==> config.mk <==
export PLATFORM = asap7
export DESIGN_NAME = vadd_issue_seq
export DESIGN_NICKNAME = d
export VERILOG_FILES = /design/src/rtl/vadd_issue_seq.sv
export SDC_FILE = /design/constraint.sdc
export NUM_CORES = 1
export LEC_CHECK = 0
export BUFFER_PORTS_ARGS = -buffer_cell BUFx2_ASAP7_75t_R
export CAP_MARGIN = 20
export CORE_ASPECT_RATIO = 1.25
export CORE_MARGIN = 1.2
export CORE_UTILIZATION = 29
export CORNER = TC
export CTS_BUF_LIST = BUFx8_ASAP7_75t_R
export CTS_CLUSTER_SIZE = 8
export DETAILED_ROUTE_END_ITERATION = 8
export PLACE_DENSITY = 0.58
export SETUP_SLACK_MARGIN = 5.0
export SLEW_MARGIN = 30
export SYNTH_ARGS = -nofsm -noshare
export SYNTH_HDL_FRONTEND = slang
export SYNTH_SLANG_ARGS = --single-unit
==> constraint.sdc <==
# times in ps, capacitances in fF
create_clock -name clk -period 840 [get_ports clk]
set_clock_uncertainty 10 [all_clocks]
set_input_delay 84 -clock clk [delete_from_list [all_inputs] [get_ports clk]]
set_output_delay 84 -clock clk [all_outputs]
set_load 1 [all_outputs]
==> src/rtl/vadd_issue_seq.sv <==
// vadd_issue_seq
// Issue sequencer for the vAdd/min-max ALU pipeline. Accepts one add-class vector
// command, splits it into DATA_WIDTH-wide beats and drives the ALU request port.
// It signals done once the last beat has left the fixed-latency ALU pipe.
//
// Ports
//   clk, rst            clock, synchronous active-high reset
//   cmd_valid/ready     command handshake (ready only while idle)
//   cmd_vl/sew/opsel    element count, element width (8 << sew), ALU opSel
//   cmd_addr            destination base byte address (BE_WIDTH aligned)
//   stall               hold issue for this cycle (operand not available)
//   alu_*               registered ALU request: valid, addr, byte enables, start index,
//                       first/last beat flags, latched opsel and sew
//   busy                sequencer not idle
//   done / err          one-cycle completion pulse / illegal-sew pulse (with done)
module vadd_issue_seq #(
  parameter int DATA_WIDTH    = 64,
  parameter int BE_WIDTH      = DATA_WIDTH / 8,
  parameter int ADDR_WIDTH    = 32,
  parameter int VL_WIDTH      = 16,
  parameter int OPSEL_WIDTH   = 9,
  parameter int PIPE_LAT      = 6,
  parameter int ENABLE_64_BIT = 0
) (
  input  logic                   clk,
  input  logic                   rst,
  input  logic                   cmd_valid,
  output logic                   cmd_ready,
  input  logic [VL_WIDTH-1:0]    cmd_vl,
  input  logic [1:0]             cmd_sew,
  input  logic [OPSEL_WIDTH-1:0] cmd_opsel,
  input  logic [ADDR_WIDTH-1:0]  cmd_addr,
  input  logic                   stall,
  output logic                   alu_valid,
  output logic [ADDR_WIDTH-1:0]  alu_addr,
  output logic [BE_WIDTH-1:0]    alu_be,
  output logic [5:0]             alu_start_idx,
  output logic                   alu_req_start,
  output logic                   alu_req_end,
  output logic [OPSEL_WIDTH-1:0] alu_opsel,
  output logic [1:0]             alu_sew,
  output logic                   busy,
  output logic                   done,
  output logic                   err
);

  localparam int BE_SHIFT = $clog2(BE_WIDTH);
  localparam int CNT_W    = $clog2(PIPE_LAT + 2);
  localparam logic [CNT_W-1:0]    CNT_ZERO = {CNT_W{1'b0}};
  localparam logic [CNT_W-1:0]    CNT_ONE  = {{(CNT_W-1){1'b0}}, 1'b1};
  localparam logic [VL_WIDTH-1:0] VL_ZERO  = {VL_WIDTH{1'b0}};
  localparam logic [VL_WIDTH-1:0] VL_ONE   = {{(VL_WIDTH-1){1'b0}}, 1'b1};
  localparam logic [BE_WIDTH:0]   BE_ONE   = {{BE_WIDTH{1'b0}}, 1'b1};

  typedef enum logic [1:0] {
    IDLE  = 2'd0,
    ISSUE = 2'd1,
    DRAIN = 2'd2
  } state_t;

  state_t state_r, state_nxt_s;

  // latched command
  logic [VL_WIDTH-1:0]    vl_r;
  logic [1:0]             sew_r;
  logic [OPSEL_WIDTH-1:0] opsel_r;
  logic [ADDR_WIDTH-1:0]  base_r;
  logic [VL_WIDTH-1:0]    beat_r;
  logic [CNT_W-1:0]       drain_r;

  // command classification
  logic accept_s, sew_bad_s, skip_s;

  // per-beat datapath
  logic [VL_WIDTH-1:0]   epb_s, elem0_s, rem_s;
  logic                  last_s, mask_op_s;
  logic [VL_WIDTH+2:0]   nbytes_s;
  logic [BE_WIDTH:0]     be_mask_s;
  logic [BE_WIDTH-1:0]   be_beat_s;
  logic [ADDR_WIDTH-1:0] line_idx_s, addr_beat_s;
  logic [5:0]            sidx_beat_s;

  // next values of the registered outputs
  logic                   cmd_ready_nxt_s, busy_nxt_s, done_nxt_s, err_nxt_s;
  logic                   alu_valid_nxt_s, alu_req_start_nxt_s, alu_req_end_nxt_s;
  logic [ADDR_WIDTH-1:0]  alu_addr_nxt_s;
  logic [BE_WIDTH-1:0]    alu_be_nxt_s;
  logic [5:0]             alu_start_idx_nxt_s;
  logic [OPSEL_WIDTH-1:0] alu_opsel_nxt_s;
  logic [1:0]             alu_sew_nxt_s;

  assign accept_s  = cmd_valid & cmd_ready;
  // sew=3 needs both the 64-bit option and a 64-bit datapath
  assign sew_bad_s = (cmd_sew == 2'd3) && ((ENABLE_64_BIT == 0) || (DATA_WIDTH < 64));
  assign skip_s    = (cmd_vl == VL_ZERO) || sew_bad_s;

  // Beat geometry: elements per beat, first element, remaining count, byte enables, address
  always_comb begin
    epb_s     = VL_WIDTH'(BE_WIDTH) >> sew_r;
    elem0_s   = beat_r * epb_s;
    rem_s     = vl_r - elem0_s;
    last_s    = (rem_s <= epb_s);
    mask_op_s = opsel_r[OPSEL_WIDTH-1];
    nbytes_s  = {3'b000, rem_s} << sew_r;
    // low nbytes ones; only meaningful on the last beat where nbytes <= BE_WIDTH
    be_mask_s = (BE_ONE << nbytes_s) - BE_ONE;
    if (last_s) begin
      be_beat_s = be_mask_s[BE_WIDTH-1:0];
    end else begin
      be_beat_s = {BE_WIDTH{1'b1}};
    end
    // mask results pack one bit per element, so 64 elements share one destination beat
    if (mask_op_s) begin
      line_idx_s  = ADDR_WIDTH'(elem0_s >> 3'd6);
      sidx_beat_s = elem0_s[5:0];
    end else begin
      line_idx_s  = ADDR_WIDTH'(beat_r);
      sidx_beat_s = 6'd0;
    end
    addr_beat_s = base_r + (line_idx_s << BE_SHIFT);
  end

  // State register
  always_ff @(posedge clk) begin
    if (rst) begin
      state_r <= IDLE;
    end else begin
      state_r <= state_nxt_s;
    end
  end

  // Next-state logic
  always_comb begin
    state_nxt_s = state_r;
    case (state_r)
      IDLE: begin
        if (accept_s && !skip_s) begin
          state_nxt_s = ISSUE;
        end else begin
          state_nxt_s = IDLE;
        end
      end
      ISSUE: begin
        if (!stall && last_s) begin
          state_nxt_s = DRAIN;
        end else begin
          state_nxt_s = ISSUE;
        end
      end
      DRAIN: begin
        if (drain_r == CNT_ZERO) begin
          state_nxt_s = IDLE;
        end else begin
          state_nxt_s = DRAIN;
        end
      end
      default: state_nxt_s = IDLE;
    endcase
  end

  // Output logic: next values for the registered outputs
  always_comb begin
    alu_valid_nxt_s     = 1'b0;
    alu_addr_nxt_s      = {ADDR_WIDTH{1'b0}};
    alu_be_nxt_s        = {BE_WIDTH{1'b0}};
    alu_start_idx_nxt_s = 6'd0;
    alu_req_start_nxt_s = 1'b0;
    alu_req_end_nxt_s   = 1'b0;
    alu_opsel_nxt_s     = {OPSEL_WIDTH{1'b0}};
    alu_sew_nxt_s       = 2'd0;
    done_nxt_s          = 1'b0;
    err_nxt_s           = 1'b0;
    case (state_r)
      IDLE: begin
        // degenerate commands complete without issuing anything
        if (accept_s && skip_s) begin
          done_nxt_s = 1'b1;
          err_nxt_s  = sew_bad_s;
        end else begin
          done_nxt_s = 1'b0;
          err_nxt_s  = 1'b0;
        end
      end
      ISSUE: begin
        if (stall) begin
          // keep the request fields so the held beat reissues unchanged
          alu_addr_nxt_s      = alu_addr;
          alu_be_nxt_s        = alu_be;
          alu_start_idx_nxt_s = alu_start_idx;
          alu_req_start_nxt_s = alu_req_start;
          alu_req_end_nxt_s   = alu_req_end;
          alu_opsel_nxt_s     = alu_opsel;
          alu_sew_nxt_s       = alu_sew;
        end else begin
          alu_valid_nxt_s     = 1'b1;
          alu_addr_nxt_s      = addr_beat_s;
          alu_be_nxt_s        = be_beat_s;
          alu_start_idx_nxt_s = sidx_beat_s;
          alu_req_start_nxt_s = (beat_r == VL_ZERO);
          alu_req_end_nxt_s   = last_s;
          alu_opsel_nxt_s     = opsel_r;
          alu_sew_nxt_s       = sew_r;
        end
      end
      DRAIN: begin
        if (drain_r == CNT_ZERO) begin
          done_nxt_s = 1'b1;
        end else begin
          done_nxt_s = 1'b0;
        end
      end
      default: begin
        done_nxt_s = 1'b0;
      end
    endcase
    cmd_ready_nxt_s = (state_nxt_s == IDLE);
    busy_nxt_s      = (state_nxt_s != IDLE);
  end

  // Command latch, beat counter and drain counter
  always_ff @(posedge clk) begin
    if (rst) begin
      vl_r    <= VL_ZERO;
      sew_r   <= 2'd0;
      opsel_r <= {OPSEL_WIDTH{1'b0}};
      base_r  <= {ADDR_WIDTH{1'b0}};
      beat_r  <= VL_ZERO;
      drain_r <= CNT_ZERO;
    end else begin
      case (state_r)
        IDLE: begin
          if (accept_s) begin
            vl_r    <= cmd_vl;
            sew_r   <= cmd_sew;
            opsel_r <= cmd_opsel;
            base_r  <= cmd_addr;
            beat_r  <= VL_ZERO;
          end
        end
        ISSUE: begin
          if (!stall) begin
            beat_r <= beat_r + VL_ONE;
            if (last_s) begin
              drain_r <= CNT_W'(PIPE_LAT);
            end
          end
        end
        DRAIN: begin
          if (drain_r != CNT_ZERO) begin
            drain_r <= drain_r - CNT_ONE;
          end
        end
        default: begin
          beat_r <= VL_ZERO;
        end
      endcase
    end
  end

  // Registered outputs
  always_ff @(posedge clk) begin
    if (rst) begin
      cmd_ready     <= 1'b1;
      busy          <= 1'b0;
      done          <= 1'b0;
      err           <= 1'b0;
      alu_valid     <= 1'b0;
      alu_addr      <= {ADDR_WIDTH{1'b0}};
      alu_be        <= {BE_WIDTH{1'b0}};
      alu_start_idx <= 6'd0;
      alu_req_start <= 1'b0;
      alu_req_end   <= 1'b0;
      alu_opsel     <= {OPSEL_WIDTH{1'b0}};
      alu_sew       <= 2'd0;
    end else begin
      cmd_ready     <= cmd_ready_nxt_s;
      busy          <= busy_nxt_s;
      done          <= done_nxt_s;
      err           <= err_nxt_s;
      alu_valid     <= alu_valid_nxt_s;
      alu_addr      <= alu_addr_nxt_s;
      alu_be        <= alu_be_nxt_s;
      alu_start_idx <= alu_start_idx_nxt_s;
      alu_req_start <= alu_req_start_nxt_s;
      alu_req_end   <= alu_req_end_nxt_s;
      alu_opsel     <= alu_opsel_nxt_s;
      alu_sew       <= alu_sew_nxt_s;
    end
  end

endmodule

==> metrics, run 1 <==
outcome finished, final reports clean; Syn-to-layout area delta 10.1%; cells along the critical path BUFx3, AND2x2, AO211x2, NAND2x1, FAx1, INVx1, OA31x2, OA21x2, OAI21x1, AO221x1, XOR2x1, AND5x1, AND4x2, AND4x1, OA211x2; hold buffer count at CTS 0; Ant. Diodes 0; WL/cell 2.42 um; CP Depth 15; syn_nets 1167; CP max FO 34; vias per cell 7.27; Avg Inst Size Synth 0.123 um^2; core region area 458 um^2; cells after synthesis 1100; slew margin rel. 50.5%; H-tree depth 4; clock sink count 144; DIE HEIGHT 26.6 um; Tcrit/Tclk final 77.5%; commonest cells in the netlist DFFHQNx1, INVx1, OA211x2, NAND2x1, BUFx2; post-CTS sizing 0; WP data arrival 693 ps; GRT Util Overall 6.87%; Final Slew Violations 0; Clk Latency, worst-skew pair 67 ps; power density over the cells 4070 mW/mm^2; Post-Route WL 3300 um; max-cap violations 0; M2 Use GR 14.4%; CTS tree done; Post-DP HPWL 2530 um; crit-path leading delay family simple AND/OR/NAND/NOR gates; CP Class flop to flop; Post-CTS Setup Inserts 0; M3 Track Usage GR 14.9%; number of global-route vias before repair 9182; peak supply drop 1.06 mV; Tmin final 651 ps; global route total overflow 0; Port Buffers 126; GR peak layer M3; Post-DRT Antenna Nets 0; gpl congestion 0.567; share of layout cells above drive strength 1 44.2%; final-report hold violation count 0; cell at the slowest stage of the critical path DFFHQNx2; clock-pin slew on the worst setup and hold paths 17 ps; Hold Crit Depth 2; setup_tns 0 ps; CP startpoint kind flop; Die Width 21.7 um; routed vias 9924; top cells by area, synth DFFHQNx1, OA211x2, NAND2x1, INVx1, XNOR2x2; register bit count reported by yosys 144; ys async rst share 0%; Cell Area, Placed 145 um^2; die area 578 um^2; Synth area leader DFFHQNx1; M4 usage 1.46%; required time of the worst setup path 882 ps; nets 1245; Starting Density 29.6%; worst-margin pin slew 158 ps; sequential area share after synthesis 31.0%; I/O pin cnt 127; Final Instance Area 149 um^2; Max Root-Sink Buffers 2; Filler cells 2197; Warnings, synthesis 1; f_max 1540 MHz; cell area after synthesis 136 um^2; buffers plus inverters on the worst setup path 2; DRC Markers 0; CP max stage delay 96 ps; row count 88; worst min path class input pin to flop; RSZ-0062 raised after global routing no; Synth Flop Type DFFHQNx1; count leader, synth DFFHQNx1; Final WS setup 189 ps; Num CTS Buffers 17; global-route wire length before repair 5040 um; DRT Pass-1 Iters 4; post-synth cell types 45; largest net degree at the start of global routing 48; Placement Setup Slack 195 ps; Synth top area share 31.0%; number of setup violations in the final report 0; Static Leakage 136 nW; 1st-iter DRT viols 204; Root Buffer BUFx8; kind of end point of the critical path flop; R2R cell count 15
## final cells by class
| cell class | count | area [um^2] | share of cell area, % |
|---|---|---|---|
| timing repair buffer | 137 | 10.4 | 6.97 |
| tap | 176 | 5.13 | 3.44 |
| clock buffer | 17 | 2.97 | 1.99 |
| clock inverter | 14 | 1.34 | 0.898 |
| sequential | 144 | 42.0 | 28.1 |
| inverter | 140 | 6.17 | 4.13 |
| multi-input combinational | 738 | 81.3 | 54.4 |
## logic make-up (layout without fill, tap and decap cells)
family | after synthesis | after routing | share of synthesized area (%)
simple gates | 379 | 379 | 25.9
fa+ha+maj | 18 | 18 | 1.96
xor+xnor | 46 | 46 | 5.46
compound gates | 295 | 295 | 26.7
buf+inv | 218 | 308 | 9.09
flops | 144 | 144 | 31.0
## per-stage QoR
stage	hold slack, ps	power, mW	std cells	utilization (%)
detailed placement	43.7	0.454	1335	31.7
CTS	31.7	0.612	1366	32.6
global placement	42.8	0.453	1333	31.6
floorplan	40.8	0.429	1100	-
global route	31.3	0.627	1366	32.6
finish	35.3	0.608	1366	32.6
## cells in the final DEF, fill, tap and decap left out, types with 10 or more instances in the layout
cell | Yosys | final
NOR2x1 | 26 | 26
AND4x1 | 17 | 17
XOR2x2 | 10 | 10
AOI211x1 | 14 | 14
OA211x2 | 107 | 107
NOR3x1 | 10 | 10
NAND2x1 | 98 | 98
DFFHQNx1 | 144 | 143
MAJx2 | 14 | 14
OA31x2 | 10 | 10
OR3x1 | 49 | 49
OR4x1 | 11 | 11
BUFx2 | 70 | 126
OA21x2 | 40 | 40
AO21x1 | 47 | 47
INVx1 | 139 | 138
BUFx8 | 0 | 17
OAI21x1 | 22 | 22
OR2x2 | 56 | 56
AO32x1 | 18 | 18
XNOR2x2 | 34 | 34
AND3x1 | 29 | 29
AND2x2 | 62 | 62
## flip-flops by register name, summed over array words and instances, names as in the netlist
register       flops
beat_r            16
err                1
alu_req_start      1
alu_opsel          9
drain_r            3
alu_be             8
done               1
sew_r              2
vl_r              16
opsel_r            9
alu_req_end        1
busy               1
alu_addr          32
alu_start_idx      6
base_r            32
cmd_ready          1
alu_valid          1
state_r            2
alu_sew            2
## path summary, 6_finish.rpt
kind	from	to	slack [ps]
setup / recovery	sew_r[0]	drain_r[1]	189
hold / removal	cmd_sew[0]	err	35
setup reg to reg	sew_r[0]	drain_r[1]	189
hold reg to reg	alu_be[6]	alu_be[6]	44
## metal layers
metal,routed length (um),vias up
M1,-,3944
M2,1270,5447
M6,0,0
M7,0,-
M4,174,104
M3,1720,429
M5,142,0
## power breakdown
part / switching [mW] / internal (mW)
Clock: 0.0853 / 0.0756
Combinational: 0.102 / 0.107
Sequential: 0.0155 / 0.223
Total: 0.203 / 0.405
Power figures use the tool's default switching activity.
==> inputs of run 2 (changes only) <==
Settings changed: PLACE_DENSITY 0.58 to 0.59.
Clock period 840 ps to 560 ps, I/O delays scaled along.
==> run 2 against run 1 <==
Register-to-register slack worse by 180 ps. Routed wire length is 3.2% higher. Worst hold slack worse by 28 ps. Clock-buffer cell count is 1 higher. Worst setup slack worse by 180 ps. Largest power group unchanged.
==> metrics, run 2 (synthesized netlist as in run 1, its figures left out) <==
outcome finished, final reports clean (unchanged); setup_tns 0 ps (unchanged); required time of the worst setup path 602 ps (was 882 ps); worst-margin pin slew 164 ps (was 158 ps); vias per cell 7.20 (was 7.27); WL/cell 2.40 um (was 2.42 um); Final Instance Area 155 um^2 (was 149 um^2); Starting Density 29.6% (unchanged); Die Width 21.7 um (unchanged); Syn-to-layout area delta 14.0% (was 10.1%); Clk pwr share 25.7% (was 26.5%); Port Buffers 126 (unchanged); top flop regs alu_addr x32, base_r x32 (unchanged); die area 578 um^2 (unchanged); Final Slew Violations 0 (unchanged); hold buffer count at CTS 0 (unchanged); Post-DP HPWL 2520 um (was 2530 um); core region area 458 um^2 (unchanged); DRC Markers 0 (unchanged); Clk Latency, worst-skew pair 66 ps (was 67 ps); Filler cells 2175 (was 2197); worst min path class input pin to flop (unchanged); CP Class flop to flop (unchanged); Tcrit/Tclk final 99.0% (was 77.5%); slew margin rel. 48.8% (was 50.5%); peak supply drop 1.87 mV (was 1.06 mV); nets 1299 (was 1245); Seq pwr share 38.5% (was 39.2%); final-report hold violation count 0 (unchanged); Post-DRT Antenna Nets 0 (unchanged); Tmin final 554 ps (was 651 ps); largest net degree at the start of global routing 70 (was 48); f_max 1800 MHz (was 1540 MHz); share of layout cells above drive strength 1 47.1% (was 44.2%); number of setup violations in the final report 0 (unchanged); CP max FO 6 (was 34); CP startpoint kind flop (unchanged); cell at the slowest stage of the critical path DFFHQNx2 (unchanged); routed vias 10200 (was 9924); Logic pwr share 35.8% (was 34.3%); DRT Pass-1 Iters 4 (unchanged); most common cell after layout, fill and taps aside DFFHQNx1 (unchanged); Static Leakage 146 nW (was 136 nW); GRT Util Overall 6.89% (was 6.87%); global-route wire length before repair 5060 um (was 5040 um); M3 Track Usage GR 15.2% (was 14.9%); clock sink count 144 (unchanged); Cell Area, Placed 148 um^2 (was 145 um^2); Final Core Density 33.8% (was 32.6%); cells along the critical path OR2x2, NOR2x2, AND2x4, FAx1, BUFx3, OR4x1, OA211x2, OA31x2, AOI21x1, OA21x2, XNOR2x2, AND5x1, AND4x2, BUFx6f, AND5x2, AOI211x1 (was BUFx3, AND2x2, AO211x2, NAND2x1, FAx1, INVx1, OA31x2, OA21x2, OAI21x1, AO221x1, XOR2x1, AND5x1, AND4x2, AND4x1, OA211x2); 1st-iter DRT viols 253 (was 204); clock-pin slew on the worst setup and hold paths 17 ps (about the same); sw frac 32.7% (was 33.3%); power density over the cells 5990 mW/mm^2 (was 4070 mW/mm^2); DIE HEIGHT 26.6 um (unchanged); number of global-route vias before repair 9388 (was 9182); I/O pin cnt 127 (unchanged); M4 usage 1.33% (was 1.46%); H-tree depth 4 (unchanged); gpl congestion 0.554 (was 0.567); Max Root-Sink Buffers 2 (unchanged); commonest non-fill, non-tap cells in the layout DFFHQNx1, INVx1, BUFx2 (unchanged); Root Buffer BUFx8 (unchanged); WP data arrival 596 ps (was 693 ps); CP max stage delay 72 ps (was 96 ps); Ant. Diodes 0 (unchanged); Post-Route WL 3410 um (was 3300 um); row count 88 (unchanged); RSZ-0062 raised after global routing yes (was no); CTS tree done (unchanged); global route total overflow 0 (unchanged); Cell Int Power 0.623 mW (was 0.405 mW); max-cap violations 0 (unchanged); Num CTS Buffers 17 (unchanged); M2 Use GR 14.6% (was 14.4%); Net Sw Power 0.303 mW (was 0.203 mW); kind of end point of the critical path flop (unchanged); GR peak layer M3 (unchanged)
==> run 2: cell count changes in the layout (fill, tap and decap cells not counted), moves of 2 or more <==
cell / previous run / this run
INVx4: 4 / 2
BUFx6f: 0 / 6
BUFx2: 126 / 128
INVx3: 1 / 4
AND5x2: 0 / 3
AND5x1: 7 / 4
BUFx3: 9 / 55
==> run 2: cell type report <==
class	count	area, um^2	area share [%]
Clock inverter	12	0.875	0.566
Timing Repair Buffer	190	15.1	9.79
Inverter	140	6.20	4.01
Sequential cell	144	42.0	27.2
Tap cell	176	5.13	3.32
Clock buffer	18	3.15	2.04
Multi-Input combinational cell	739	82.1	53.1
==> run 2: final timing paths <==
kind / from / endpoint / slack (ps) / depth (start not counted)
worst max-delay path: sew_r[1] / alu_be[2] / 6 / 16
worst min-delay path: cmd_sew[1] / err / 8 / 2
worst max register to register: sew_r[1] / alu_be[2] / 6 / 16
worst min register to register: alu_be[5] / alu_be[5] / 42 / 1
==> run 2: critical path: cells and delay by family, from the launching register on <==
family	cells	cell delay, ps
AOI/OAI and AO/OA	5	131
xor gates and xnor gates	1	23
adders and majority gates	1	21
buffers and inverters	2	54
DFF	1	72
and+or+nand+nor	7	226
==> run 2: metal layers <==
layer	share of wire, %	wire [um]
M5	2.9	99
M4	5.3	182
M2	39	1350
M6	0	0
M3	52	1780
M7	0	0
==> run 2: power groups by stage <==
stage          clock, mW  sequential, mW  combinational, mW
3_3_place_gp           0           0.367              0.320
5_1_grt            0.250           0.358              0.346
4_1_cts            0.241           0.357              0.326
6_report           0.237           0.357              0.332
2_1_floorplan          0           0.362              0.286
3_5_place_dp           0           0.367              0.321
==> run 2: through the flow <==
step	power, mW	instances	worst slack [ps]	hold slack (ps)
6_report	0.926	1419	5.84	7.54
5_1_grt	0.954	1419	-7.07	3.52
4_1_cts	0.923	1403	3.42	3.36
3_5_place_dp	0.688	1366	0.113	43.0
3_3_place_gp	0.686	1366	5.57	43.0
2_1_floorplan	0.647	1100	-18.8	40.8
==> run 2: what timing repair did <==
| item | CTS | global route |
|---|---|---|
| cloned | 2 | 2 |
| hold endpoints to repair | 0 | 0 |
| pin swaps | 8 | 13 |
| resized for setup | 3 | 8 |
| setup buffers | 5 | 14 |
| endpoints found under the setup margin | 9 | 24 |
==> inputs of run 3 (changes only) <==
Settings changed: CORE_UTILIZATION 29 to 45, PLACE_DENSITY 0.59 to 0.78.
==> run 3 against run 2 <==
Combinational power is 2% lower. Maximum frequency grew 0.85%. Sequential share of layout area increased by 0.25 points. Routed wire length is 12% lower. Die area decreased by 32%. Clock power increased by 3%. Final cell count fell by 3.0%. Sequential cell count unchanged. Sequential power about the same. Global-route usage increased by 2.2 points. Register-to-register slack improved by 5 ps. Critical path depth shrank 2.
==> metrics, run 3 (synthesized netlist as in run 1, its figures left out) <==
Post-Route WL 3010 um (was 3410 um); Final Slew Violations 0 (unchanged); M3 wire length 1550 um (was 1780 um); slew margin rel. 49.7% (was 48.8%); Final Instance Area 153 um^2 (was 155 um^2); worst-margin pin slew 161 ps (was 164 ps); Tmin final 550 ps (was 554 ps); WP data arrival 592 ps (was 596 ps); clock-pin slew on the worst setup and hold paths 19 ps (was 17 ps); kind of end point of the critical path flop (unchanged); CTS tree done (unchanged); commonest non-fill, non-tap cells in the layout DFFHQNx1, INVx1, BUFx2 (unchanged); register area 42.0 um^2 (unchanged); area occupied by multi-input gates 82.2 um^2 (was 82.1 um^2); worst min path class input pin to flop (unchanged); Die Width 17.9 um (was 21.7 um); gpl congestion 0.598 (was 0.554); f_max 1820 MHz (was 1800 MHz); row count 71 (was 88); global route total overflow 0 (unchanged); Max Root-Sink Buffers 2 (unchanged); global-route wire length before repair 4640 um (was 5060 um); number of global-route vias before repair 9452 (was 9388); Clk Latency, worst-skew pair 67 ps (was 66 ps); M2 wire length 1110 um (was 1350 um); power density over the cells 6050 mW/mm^2 (was 5990 mW/mm^2); Syn-to-layout area delta 13.0% (was 14.0%); top flop regs alu_addr x32, base_r x32 (unchanged); wire length on M4 230 um (was 182 um); Filler cells 1555 (was 2175); die area 391 um^2 (was 578 um^2); Cell Area, Placed 147 um^2 (was 148 um^2); CP max FO 14 (was 6); I/O pin cnt 127 (unchanged); WL/cell 2.19 um (was 2.40 um); Root Buffer BUFx8 (unchanged); share of layout cells above drive strength 1 46.7% (was 47.1%); Post-DRT Antenna Nets 0 (unchanged); Starting Density 45.8% (was 29.6%); WHS 9.19 ps (was 7.54 ps); DRC Markers 0 (unchanged); Ant. Diodes 0 (unchanged); final-report hold violation count 0 (unchanged); H-tree depth 4 (unchanged); routed vias 10200 (about the same); Port Buffers 126 (unchanged); DRT Pass-1 Iters 4 (unchanged); required time of the worst setup path 602 ps (about the same); core region area 296 um^2 (was 458 um^2); Post-DP HPWL 2250 um (was 2520 um); RSZ-0062 raised after global routing yes (unchanged); Tcrit/Tclk final 98.1% (was 99.0%); clock sink count 144 (unchanged); 1st-iter DRT viols 272 (was 253); CP startpoint kind flop (unchanged); CP Class flop to flop (unchanged); setup_tns 0 ps (unchanged); Tot Pwr 0.926 mW (about the same); GRT Util Overall 9.11% (was 6.89%); number of setup violations in the final report 0 (unchanged); outcome finished, final reports clean (unchanged); most common cell after layout, fill and taps aside DFFHQNx1 (unchanged); largest net degree at the start of global routing 70 (unchanged); DIE HEIGHT 21.8 um (was 26.6 um); max-cap violations 0 (unchanged); peak supply drop 2.83 mV (was 1.87 mV); Static Leakage 145 nW (was 146 nW); vias per cell 7.40 (was 7.20); nets 1288 (was 1299); Num CTS Buffers 17 (unchanged)
-- run 3: cell types whose count changed in the layout (fill, tap and decap cells not counted), sizes merged --
cell	previous run	this run
BUF	208	197
CKINVDC	0	1
INV	152	153
-- run 3: path summary, 6_finish.rpt --
| kind | slack (ps) | cells past startpoint | end | startpoint |
|---|---|---|---|---|
| max reg2reg | 10 | 14 | drain_r[1] | sew_r[0] |
| min reg2reg | 42 | 1 | alu_be[5] | alu_be[5] |
| max | 10 | 14 | drain_r[1] | sew_r[0] |
| min | 9 | 2 | base_r[4] | cmd_addr[4] |
-- run 3: worst max-delay path: stages, from the launching register on --
cell and delay, ps:
DFFHQNx2 66, BUFx6f 29, INVx3 22, BUFx3 33, AOI211x1 30, BUFx3 33, OAI21x1 20, AND4x1 35
AND5x1 41, AO221x1 31, XOR2x1 23, AND5x1 42, AND4x2 43, AND4x1 42, OA211x2 31
-- run 3: per-layer routing --
metal | share of wire [%] | vias up | GRT usage, %
M1 | - | 4033 | -
M2 | 37 | 5488 | 19.4
M3 | 52 | 556 | 19.5
M4 | 7.6 | 106 | 1.84
M5 | 3.9 | 0 | 3.44
M6 | 0 | 0 | 0
M7 | 0 | - | 0
-- run 3: metrics by stage --
stage	util, %	instances	setup WS [ps]
2_1_floorplan	-	1100	-18.8
3_3_place_gp	49.6	1330	7.33
3_5_place_dp	49.6	1330	0.583
4_1_cts	51.2	1365	5.29
5_1_grt	51.8	1376	-1.62
6_report	51.8	1376	10.5
-- run 3: final cells by class --
class | count | area share, %
inverters | 140 | 4.04
multi-input cells | 739 | 53.6
well taps | 142 | 2.70
flip-flops and latches | 144 | 27.4
clock inverters | 14 | 0.875
repair buffers | 179 | 9.28
clock buffers | 18 | 2.06
-- run 3: power breakdown --
| group | switching, mW | total, mW | internal (mW) |
|---|---|---|---|
| Combinational | 0.156 | 0.326 | 0.170 |
| Sequential | 0.0215 | 0.356 | 0.335 |
| Clock | 0.125 | 0.245 | 0.119 |
-- run 3: repair_timing --
item,in CTS,in global routing
resized for setup,0,9
endpoints found under the setup margin,7,14
pin swaps,0,17
cloned,0,3
hold buffers,0,0
setup buffers,3,8
